### src/rtl/fetch_stage.sv
// -----------------------------------------------------------------------------
// fetch_stage
//   Instruction-fetch stage of the 4-stage 8-bit pipeline. Owns the program
//   counter and an instruction ROM. The ROM is read combinationally at the
//   current pc. One instruction per cycle is registered into the IF/ID
//   boundary. The decode stage can redirect fetch with pc_src/branch_target.
//   A redirect squashes the slot that would have been fetched from the old pc.
//
//   Update priority on each rising edge: rst > pc_src > stall > normal fetch.
//
// Parameters
//   PC_W          PC width; ROM depth is 2**PC_W words
//   INSTR_W       instruction width
//   RESET_PC      pc value loaded on reset
//   NOP_INSTR     value driven on instr whenever instr_valid = 0
//   INIT_FILE     name of the ROM image
//   USE_INIT_FILE 1 = ROM held in a memory array filled at elaboration;
//                 0 = ROM computed combinationally from the address
//
// Ports
//   clk            in   rising-edge clock
//   rst            in   asynchronous, active-high reset
//   stall          in   hold pc and all IF/ID outputs this cycle
//   pc_src         in   redirect request from decode (taken branch)
//   branch_target  in   absolute redirect address, valid when pc_src = 1
//   instr          out  registered instruction (IF/ID)
//   instr_valid    out  1 = instr is a real instruction, 0 = bubble
//   pc_out         out  address that instr was fetched from
//   pc             out  current fetch address (next instruction to be read)
// -----------------------------------------------------------------------------
module fetch_stage #(
  parameter int                 PC_W          = 6,
  parameter int                 INSTR_W       = 8,
  parameter logic [PC_W-1:0]    RESET_PC      = '0,
  parameter logic [INSTR_W-1:0] NOP_INSTR     = '0,
  parameter                     INIT_FILE     = "imem.hex",
  parameter bit                 USE_INIT_FILE = 1'b1
) (
  input  logic               clk,
  input  logic               rst,
  input  logic               stall,
  input  logic               pc_src,
  input  logic [PC_W-1:0]    branch_target,
  output logic [INSTR_W-1:0] instr,
  output logic               instr_valid,
  output logic [PC_W-1:0]    pc_out,
  output logic [PC_W-1:0]    pc
);

  localparam int ROM_DEPTH = 2 ** PC_W;

  // Built-in ROM image: a fixed function of the address. Every word is
  // distinct across the default 64-entry space and never equals 8'h00, so a
  // real instruction cannot be confused with a bubble.
  function automatic logic [INSTR_W-1:0] default_word(input logic [PC_W-1:0] addr);
    int unsigned v;
    v = 32'(addr) * 32'd29 + 32'd7;
    return v[INSTR_W-1:0];
  endfunction

  // Combinational ROM read at the current fetch address.
  logic [INSTR_W-1:0] rom_data;

  generate
    if (USE_INIT_FILE) begin : g_file_rom
      // NOTE: ROM storage is never reset. Its contents are set at
      // elaboration, and only the pipeline registers below take rst.
      logic [INSTR_W-1:0] mem [0:ROM_DEPTH-1];

      initial begin
        for (int a = 0; a < ROM_DEPTH; a++) mem[a] = default_word(PC_W'(a));
      end

      assign rom_data = mem[pc];
    end else begin : g_default_rom
      // NOTE: a combinational block assigns its output on every path. Here
      // that is a single unconditional assignment, so no latch can be inferred.
      always_comb begin
        rom_data = default_word(pc);
      end
    end
  endgenerate

  // The PC and IF/ID registers live in one block so the priority order
  // (rst > pc_src > stall > normal) reads top to bottom.
  // NOTE: state is updated with non-blocking assignments. Every right-hand
  // side therefore sees the pre-edge values. For example, pc_out <= pc
  // captures the address that rom_data was read from.
  always_ff @(posedge clk or posedge rst) begin
    if (rst) begin
      pc          <= RESET_PC;
      instr       <= NOP_INSTR;
      instr_valid <= 1'b0;
      pc_out      <= '0;
    end else if (pc_src) begin
      // A taken branch resolved in decode. The instruction fetched at the old
      // pc is wrong-path, so a bubble goes out instead. pc_out keeps its value.
      // The redirect wins over stall.
      pc          <= branch_target;
      instr       <= NOP_INSTR;
      instr_valid <= 1'b0;
    end else if (!stall) begin
      instr       <= rom_data;
      instr_valid <= 1'b1;
      pc_out      <= pc;
      pc          <= pc + PC_W'(1);  // wraps modulo 2**PC_W
    end
  end

endmodule

### config.mk
export PLATFORM = ihp-sg13g2
export DESIGN_NAME = fetch_stage
export DESIGN_NICKNAME = d
export VERILOG_FILES = /design/src/rtl/fetch_stage.sv
export SDC_FILE = /design/constraint.sdc
export NUM_CORES = 1
export LEC_CHECK = 0
export ABC_CLOCK_PERIOD_IN_PS = 1300
export BUFFER_PORTS_ARGS = -buffer_cell sg13g2_buf_2
export CORE_UTILIZATION = 45
export CTS_CLUSTER_SIZE = 4
export DETAILED_ROUTE_END_ITERATION = 6
export HOLD_SLACK_MARGIN = 0.05
export PLACE_DENSITY = 0.76
export SLEW_MARGIN = 20
export SYNTH_ARGS = -nofsm -noshare
export SYNTH_HDL_FRONTEND = slang
export SYNTH_SLANG_ARGS = --single-unit
### constraint.sdc
create_clock -name clk -period 1.3 [get_ports clk]
set_clock_uncertainty 0.2 [all_clocks]
set_input_delay 0.13 -clock clk [delete_from_list [all_inputs] [get_ports clk]]
set_output_delay 0.13 -clock clk [all_outputs]
set_load 0.005 [all_outputs]
==> summary.txt, run 1 <==
Clock network
  • Clock Path Buffers: 2
  • Post CTS Setup Buffer Count: 0
  • Htree depth: 2
  • # clock sinks: 21
  • CTS tree: built
  • Root Driver: buf_4
  • TritonCTS Buffers: 5
  • Worst skew pair latency: 0.19 ns
  • Clock-pin transition on the worst setup and hold timing paths: roughly 0.040 ns

STA
  • RSZ-0062 raised after global routing: false
  • Final-layout setup total negative slack: 0 ns
  • Pins over their fanout limit: 0
  • Final hold vios: 0
  • Fraction of the cycle the final worst path needs: between 90% and 100%
  • Slew HR: approximately nine tenths
  • Worst Tran Pin Value: about 0.24 ns
  • Pins Over Slew Limit: 0
  • Minimum clock period: roughly 1.2 ns
  • FMAX: just over 800 MHz
  • Final count of negative-setup-slack endpoints: 0
  • Final WS setup: 0.0884 ns

Routing
  • Via Count: 1,167
  • Drt pass-1 iters: 4
  • Drt wl/cell: ~23 µm
  • 1st-iter DRT viols: 63
  • Vias/cell: between 5 and 6
  • # DRC: 0
  • WL final: 4610 µm
  • Antenna Nets Post-Route: 0

Floorplanning
  • Row count: 18
  • Die W: 107 µm
  • Starting Density: between 40% and 50%
  • Die area: 0.0114 mm²
  • IO Pins: 31
  • Core ar.: just under 0.005 mm²
  • Tapcell Cnt: 0
  • Die height: between 100 and 150 µm

Final layout
  • # diodes: 0
  • Design area: ~0.0028 mm²
  • Layout Cells excl Fill: 200
  • Core Util, Final: between 50 and 60%
  • Area delta synth->final: 23.1%
  • Final nets: approximately 210
  • Share of layout cells above drive strength 1: around 23%

Yosys
  • Commonest cells post-synth: 21 x dfrbpq_1, 14 x nand2_1, 13 x o21ai_1
  • Top-area cell type share of the netlist area: about 45%
  • Cells after Synth: ~140
  • Mapped Nets: 154
  • Avg Inst Size Synth: roughly 16 µm²
  • Seq/Total Area, Yosys: roughly 45%
  • Mapped Area: roughly 0.0023 mm²
  • Register bit total from synthesis: 21
  • Top_reg_cell synth: dfrbpq_1
  • Cell with the most instances after synthesis: dfrbpq_1
  • Number of synthesis warnings: 1
  • Yosys top cell by area: dfrbpq_1
  • Netlist cell types: 27
  • Top cells by area, synth: dfrbpq_1 45%, mux2_1 6.3%, o21ai_1 5.1%

Power
  • Static Leakage: ~0.14 µW
  • Net Sw Frac: about 22%
  • Peak VDD IR: around 12 mV
  • Internal Power: about 1300 µW
  • Sw Pwr: between 300 and 400 µW
  • Power share of the clock group: between 15 and 20%
  • Pwr Density: slightly below 600 mW/mm²
  • Comb pwr share: around 22%
  • Reg power frac: between 60% and 70%

Global route
  • Vias in the first global route: about 1,200
  • Initial antenna violation count: 0
  • First-pass GRT wire length: approximately 7600 µm
  • Grt total ovfl: 0
  • GR Util All Layers: 6.14%
  • Largest net degree at the start of global routing: 9

Placement
  • Post-Place Setup Slack: ~0.093 ns
  • RD Place Congestion: roughly 0.5
  • Placed Cells: roughly 180
  • HPWL after detailed placement: 3730 µm
  • PortBufs: 30
  • Cell Area, Placed: 0.00260 mm²

Critical path
  • CP Launch Type: primary input
  • Crit Path Class: in2reg
  • Critical-path top delay cell: dlygate4sd3_1
  • CP Data Required Time: approximately 1.2 ns
  • CP endpoint kind: flop
  • Slowest stage delay, CP: around 0.36 ns
  • Worst path cell trace: dlygate4sd3_1 -> buf_2 -> buf_1 -> nor3_1 -> nor2b_1 -> a21oi_1 -> nand3b_1
  • WP data arrival: roughly 1.1 ns
  • CP Max Fanout: 6

Status
  • Outcome: finished clean

Min path
  • Hold Path Class: in2async

Run
  • Max_cap viols: 0
==> timing repair <==
item	4_1_cts	5_1_grt
endpoints found under the hold margin	8	0
resized for setup	0	3
endpoints found under the setup margin	0	2
hold buffers	8	0
==> power groups by stage <==
stage	Sequential, µW	Clock (µW)	Combinational (µW)
after floorplan	1020	0	229
after global placement	1030	0	337
after detailed placement	1030	0	349
after CTS	1020	301	364
after global routing	1030	331	404
final	1020	296	362
==> per-stage QoR <==
| stage | hold WS, ns | power [µW] |
|---|---|---|
| floorplan | 0.0294 | 1250 |
| global placement | 0.0877 | 1360 |
| detailed placement | 0.0908 | 1380 |
| CTS | 0.0551 | 1690 |
| global route | 0.0721 | 1770 |
| finish | 0.0607 | 1680 |
==> routing by layer <==
layer	vias to the layer above	wire length, µm	GRT usage (%)
Metal5	-	0	0
Metal4	0	207	0
Metal3	44	1920	9.16
Metal2	511	2490	16.3
Metal1	612	-	-
==> state kept, by name (all words and copies together), names as in the netlist <==
| register | flops |
|---|---|
| pc | 6 |
| pc_out | 6 |
| instr_valid | 1 |
| instr | 8 |
==> cell type report <==
type | instances | area [µm²]
inverter | 7 | 39.9
fill | 278 | 2000
sequential | 21 | 1030
clock inverter | 3 | 16.3
multi-input combinational | 104 | 1090
clock buffer | 5 | 72.6
timing repair buffer | 60 | 584
==> final timing paths <==
path	slack, ns	cells after the start	from	end
worst max-delay path	0.09	7	pc_src	instr[5]
worst min-delay path	0.06	2	rst	pc_out[3]
worst max register to register	0.10	6	pc[0]	instr[3]
worst min register to register	0.10	2	instr[4]	instr[4]
max in group asynchronous	0.53	3	rst	pc[2]
min in group clk	0.06	4	stall	instr[4]
==> cell families after synthesis <==
| family | Yosys count | share of synthesized area, % |
|---|---|---|
| muxes | 8 | 6.30 |
| xor gates and xnor gates | 9 | 5.67 |
| AOI/OAI and AO/OA | 29 | 12.4 |
| DFF | 21 | 44.6 |
| and+or+nand+nor | 58 | 22.5 |
| buffers and inverters | 19 | 8.50 |
==> cell usage in the layout, fill, tap and decap left out <==
master and n:
inv_1 9, nand2b_1 1, nor4_1 2, or2_1 3, mux2_1 8, nand3b_1 6
a21oi_1 9, nor2b_1 7, xnor2_1 8, nor2_1 9, nor2_2 1, xor2_1 1
nand2_1 14, a22oi_1 3, dfrbpq_2 1, inv_2 1, a21o_1 3, a221oi_1 1
buf_4 5, nor4_2 1, buf_8 1, nor2b_2 2, nor3_1 7, dfrbpq_1 20
nand3_1 4, nand2_2 1, dlygate4sd3_1 8, o21ai_1 13, buf_1 18, buf_2 33
==> worst max-delay path, delay by kind of cell <==
family | cells | cell delay, ns
AOI/OAI and AO/OA | 1 | 0.04
and+or+nand+nor | 3 | 0.32
buffers and inverters | 3 | 0.60
(Power assumes the default switching activity.)
==> run 2, diff against run 1 <==
- SETUP_SLACK_MARGIN: default -> 0.5
==> run 2 against run 1 <==
  * The flow now finishes with violations (negative hold slack)
  * Combinational power increased by 64%
  * Routed wire length up 40%
  * First-iteration DRC count rose to 2.7 times the previous value
  * Die area did not move
  * Count of clock-buffer cells in the layout did not move
  * Global-route usage increased by 1.4 points
  * Sequential cell count did not move
  * Worst hold slack lost 0.072 ns
  * Sequential power hardly changed
  * Maximum frequency shrank 0.48%
  * Critical path type is now reg2reg
  * Largest cell class is now non-clock buffers
==> summary.txt, run 2 (synthesis gave the netlist of run 1 again) <==
Status
  • Outcome: complete, but fails checks
  • Failing checks: negative hold slack

Routing
  • DR WL Metal4: between 800 and 900 µm
  • WL final: about 6500 µm
  • DR WL Metal3: roughly 2500 µm
  • Via Count: 1,401
  • Antenna Nets Post-Route: 0
  • Drt pass-1 iters: 4
  • Vias/cell: 5.89
  • 1st-iter DRT viols: 172
  • # DRC: 0
  • Wl on Metal2: a little over 3000 µm
  • Drt wl/cell: ~27 µm

Floorplanning
  • Die height: 107 µm
  • Core ar.: slightly below 0.005 mm²
  • Die area: ~0.011 mm²
  • Die W: about 110 µm
  • Starting Density: 47.7%
  • Row count: 18
  • IO Pins: 31
  • Tapcell Cnt: 0

STA
  • Final hold vios: 1
  • Fraction of the cycle the final worst path needs: 93.6%
  • Pins Over Slew Limit: 0
  • WHS: -0.0109 ns
  • Minimum clock period: ~1.2 ns
  • Pins over their fanout limit: 0
  • FMAX: approximately 820 MHz
  • Slew HR: roughly nine tenths
  • Final count of negative-setup-slack endpoints: 0
  • RSZ-0062 raised after global routing: true
  • Final-layout setup total negative slack: 0 ns
  • Final WS setup: 0.0826 ns
  • Worst Tran Pin Value: 0.246 ns

Clock network
  • CTS Hold Buffers Added: 7
  • Htree depth: 2
  • Root Driver: buf_4
  • Worst skew pair latency: between 0.15 and 0.2 ns
  • # clock sinks: 21
  • CTS tree: built
  • Clock Path Buffers: 2
  • TritonCTS Buffers: 5
  • Clock-pin transition on the worst setup and hold timing paths: roughly 0.04 ns

Critical path
  • CP endpoint kind: flop
  • Slowest stage delay, CP: between 0.2 and 0.25 ns
  • Critical-path top delay cell: dfrbpq_2
  • Worst path cell trace: buf_8 -> buf_1 -> mux2_1 -> xnor2_1 -> o21ai_1 -> nor2b_2
  • CP Data Required Time: 1.17 ns
  • CP Max Fanout: 5
  • Crit Path Class: reg2reg
  • CP Launch Type: flop
  • WP data arrival: between 1 and 1.5 ns

Placement
  • HPWL after detailed placement: 3630 µm
  • PortBufs: 30
  • RD Place Congestion: 0.478
  • Cell Area, Placed: roughly 0.0026 mm²
  • Post-Place Setup Slack: 0.129 ns

Power
  • Peak VDD IR: between 4 and 5 mV
  • Pwr Density: 544 mW/mm²
  • Static Leakage: about 0.11 µW
  • Tot Pwr: ~1900 µW

Final layout
  • Biggest registers after layout: instr (8), pc (6), pc_out (6)
  • # diodes: 0
  • Design area: approximately 0.0035 mm²
  • Max reg flops: 8
  • Biggest register: instr
  • Share of layout cells above drive strength 1: between 30% and 40%
  • Most common cell after layout, fill and taps aside: buf_1
  • Final nets: 247
  • Most frequent cells in the layout: 36 x buf_1, 35 x buf_2, 15 x buf_8
  • Fill cells: ~210
  • Area delta synth->final: 53.6%

Min path
  • Hold Path Class: in2reg

Global route
  • First-pass GRT wire length: slightly above 9000 µm
  • Vias in the first global route: 1,337
  • Initial antenna violation count: 0
  • Grt total ovfl: 0
  • GR Util All Layers: ~7.5%
  • Largest net degree at the start of global routing: 9

Run
  • Max_cap viols: 0
## run 2: where the power goes
group	internal [µW]	switching, µW
logic	343	252
clock network	149	151
registers	986	43.6
total	1480	446
## run 2: final timing paths
check                                 end      from  slack [ns]  depth (start not counted)
min in group asynchronous           pc[5]       rst        0.14                          3
worst min-delay path             instr[4]     stall       -0.01                          3
worst max-delay path             instr[3]     pc[1]        0.08                          6
max in group asynchronous       pc_out[0]       rst        0.51                          3
worst min register to register   instr[1]  instr[1]        0.12                          2
worst max register to register   instr[3]     pc[1]        0.08                          6
## run 2: stage by stage
step | utilization, % | instances
finish | 73.2 | 238
global route | 73.2 | 238
CTS | 68.1 | 223
detailed placement | 54.0 | 185
global placement | 54.0 | 185
floorplan | - | 144
## run 2: per-layer routing
metal   vias to the layer above  track usage (%)  part of all wire (%)
Metal1                      690                -                     -
Metal5                        -                0                     0
Metal4                        0            0.564                    14
Metal2                      613             20.1                    48
Metal3                       98             10.6                    39
## run 2: what timing repair did
action                                  in CTS  in global routing
pin swaps                                    9                 12
endpoints found under the hold margin       10                  2
setup buffers                               23                 15
endpoints found under the setup margin      35                 41
resized for setup                           43                 28
## run 2: critical path: cells and delay by family (launching register included)
family	cells	cell delay, ns
DFF	1	0.21
buffers and inverters	2	0.16
AOI/OAI and AO/OA	1	0.14
and+or+nand+nor	1	0.14
muxes	1	0.13
xor gates and xnor gates	1	0.13
## run 2: layout make-up
class / count / area (µm²) / share of cell area, %
clock inverters: 3 / 16.3 / 0.461
flip-flops and latches: 21 / 1050 / 29.6
repair buffers: 98 / 1180 / 33.4
multi-input cells: 104 / 1160 / 32.9
inverters: 7 / 58.1 / 1.64
clock buffers: 5 / 72.6 / 2.05
==> run 3, diff against run 2 <==
- CORE_UTILIZATION: 45 -> 38
- PLACE_DENSITY: 0.76 -> 0.67
==> run 3 against run 2 <==
  * The run still ends with negative hold slack unresolved
  * Worst hold slack improved by 0.0073 ns
  * Setup slack improved by 0.073 ns
  * Final area decreased by 7.4%
  * Power decreased by 5.8%
  * Final cell count down 1.3%
  * Routed wire length fell by 18%
  * Sequential power about the same
  * Combinational power decreased by 19%
  * Die area up 12%
  * Critical path type unchanged
  * Largest power group unchanged
  * Highest routed layer unchanged
==> summary.txt, run 3 (synthesis gave the netlist of run 1 again) <==
Placement
  • RD Place Congestion: about 0.49
  • Post-Place Setup Slack: between 0.1 and 0.15 ns
  • PortBufs: 30
  • HPWL after detailed placement: 3670 µm

Final layout
  • Core Util, Final: ~56%
  • Final nets: between 200 and 250
  • Max reg flops: 8
  • Most common cell after layout, fill and taps aside: buf_2
  • Area delta synth->final: 42.2%
  • Biggest registers after layout: instr (8), pc (6), pc_out (6)
  • Most frequent cells in the layout: 42 x buf_2, 39 x buf_1, 13 x nand2_1, 13 x o21ai_1, 12 x dfrbpq_1
  • Fill cells: 333
  • Share of layout cells above drive strength 1: a little over a third
  • Biggest register: instr
  • # diodes: 0

Global route
  • GRT busiest layer: Metal2
  • Grt total ovfl: 0
  • GR Util All Layers: 5.93%
  • Vias in the first global route: roughly 1,300
  • First-pass GRT wire length: between 8000 and 9000 µm
  • Metal2 Resource Use GR: about 16%
  • Largest net degree at the start of global routing: 9
  • Metal4 usage: 0%
  • Initial antenna violation count: 0
  • Grt Metal3 use: between 8 and 9%

Status
  • Outcome: complete, but fails checks
  • Failing checks: negative hold slack

STA
  • Final count of negative-setup-slack endpoints: 0
  • Final hold vios: 1
  • Final-layout setup total negative slack: 0 ns
  • Final WS setup: 0.155 ns
  • Slew HR: between 80% and 90%
  • RSZ-0062 raised after global routing: true
  • FMAX: a little under 900 MHz
  • Pins over their fanout limit: 0
  • WHS: -0.00362 ns
  • Minimum clock period: around 1.1 ns
  • Worst Tran Pin Value: approximately 0.26 ns
  • Pins Over Slew Limit: 0
  • Fraction of the cycle the final worst path needs: roughly 90%

Routing
  • Via Count: between 1,000 and 1,500
  • Drt pass-1 iters: 4
  • Antenna Nets Post-Route: 0
  • # DRC: 0
  • 1st-iter DRT viols: 178
  • Vias/cell: between 5 and 6
  • WL final: around 5300 µm
  • Drt wl/cell: around 23 µm

Floorplanning
  • Starting Density: between 30% and 40%
  • Die W: about 110 µm
  • Row count: 20
  • IO Pins: 31
  • Die height: 113 µm
  • Tapcell Cnt: 0
  • Die area: 0.0127 mm²
  • Core ar.: 0.00584 mm²

Clock network
  • CTS tree: built
  • Clock-pin transition on the worst setup and hold timing paths: approximately 0.050 ns
  • Htree depth: 2
  • Root Driver: buf_4
  • TritonCTS Buffers: 5
  • Worst skew pair latency: roughly 0.19 ns
  • # clock sinks: 21
  • Clock Path Buffers: 2
  • CTS Hold Buffers Added: 6

Critical path
  • WP data arrival: 1.02 ns
  • Critical-path top delay cell: dfrbpq_2
  • CP Data Required Time: roughly 1.2 ns
  • CP endpoint kind: flop
  • Most used cell along the critical path: buf_2
  • Slowest stage delay, CP: between 0.2 and 0.25 ns
  • Critical path buffer and inverter count: 3
  • Worst path cell trace: buf_2 -> nor2b_2 -> buf_2 -> o21ai_1 -> buf_1 -> nor2b_1 -> a21oi_1 -> nand3b_1
  • CP Max Fanout: 6
  • CP Launch Type: flop
  • Crit Path Class: reg2reg
  • Crit path max-delay family: buffers and inverters

Run
  • Max_cap viols: 0

Power
  • Peak VDD IR: just under 8 mV
  • Pwr Density: around 550 mW/mm²
  • Static Leakage: 0.183 µW

Min path
  • Hold Path Class: in2async
[run 3: cell types whose count changed in the layout (fill, tap and decap cells not counted), sizes merged]
| cell | previous run | this run |
|---|---|---|
| buf | 96 | 94 |
| dlygate4sd3 | 7 | 6 |
[run 3: worst paths after layout]
path / start / to / slack (ns) / cells after the start
hold reg to reg: pc_out[5] / pc_out[5] / 0.12 / 1
setup reg to reg: pc[0] / instr[5] / 0.16 / 8
hold / removal: rst / instr[6] / -0.004 / 2
setup / recovery: pc[0] / instr[5] / 0.16 / 8
min in group clk: pc_src / instr[7] / 0.04 / 4
max in group asynchronous: rst / instr[1] / 0.58 / 3
[run 3: metrics by stage]
stage | std cells | hold slack (ns) | power, µW | instance area [µm²]
after floorplan | 144 | 0.0294 | 1270 | 2400
after global placement | 186 | 0.0842 | 1370 | 2610
after detailed placement | 186 | 0.0873 | 1380 | 2610
after CTS | 221 | -0.0124 | 1770 | 3080
after global routing | 235 | -0.0188 | 1910 | 3280
final | 235 | -0.00362 | 1810 | 3280
[run 3: what timing repair did]
| item | 4_1_cts | 5_1_grt |
|---|---|---|
| setup buffers | 21 | 14 |
| endpoints found under the setup margin | 33 | 42 |
| hold endpoints to repair | 13 | 6 |
| resized for setup | 29 | 17 |
| pin swaps | 10 | 9 |
[run 3: report_power, final]
group / total [µW] / switching, µW / internal [µW]
logic: 483 / 215 / 269
clock network: 302 / 153 / 149
registers: 1030 / 41.1 / 987
total: 1810 / 409 / 1400
[run 3: layout make-up]
type | count | area [µm²] | share of cell area (%)
Sequential cell | 21 | 1050 | 31.9
Clock buffer | 5 | 72.6 | 2.21
Inverter | 7 | 49.0 | 1.50
Clock inverter | 3 | 16.3 | 0.498
Timing Repair Buffer | 95 | 942 | 28.7
Multi-Input combinational cell | 104 | 1150 | 35.2
[run 3: metal layers]
metal	vias to the layer above	wire (µm)
Metal5	-	0
Metal4	0	200
Metal3	37	2250
Metal2	566	2850
Metal1	687	-
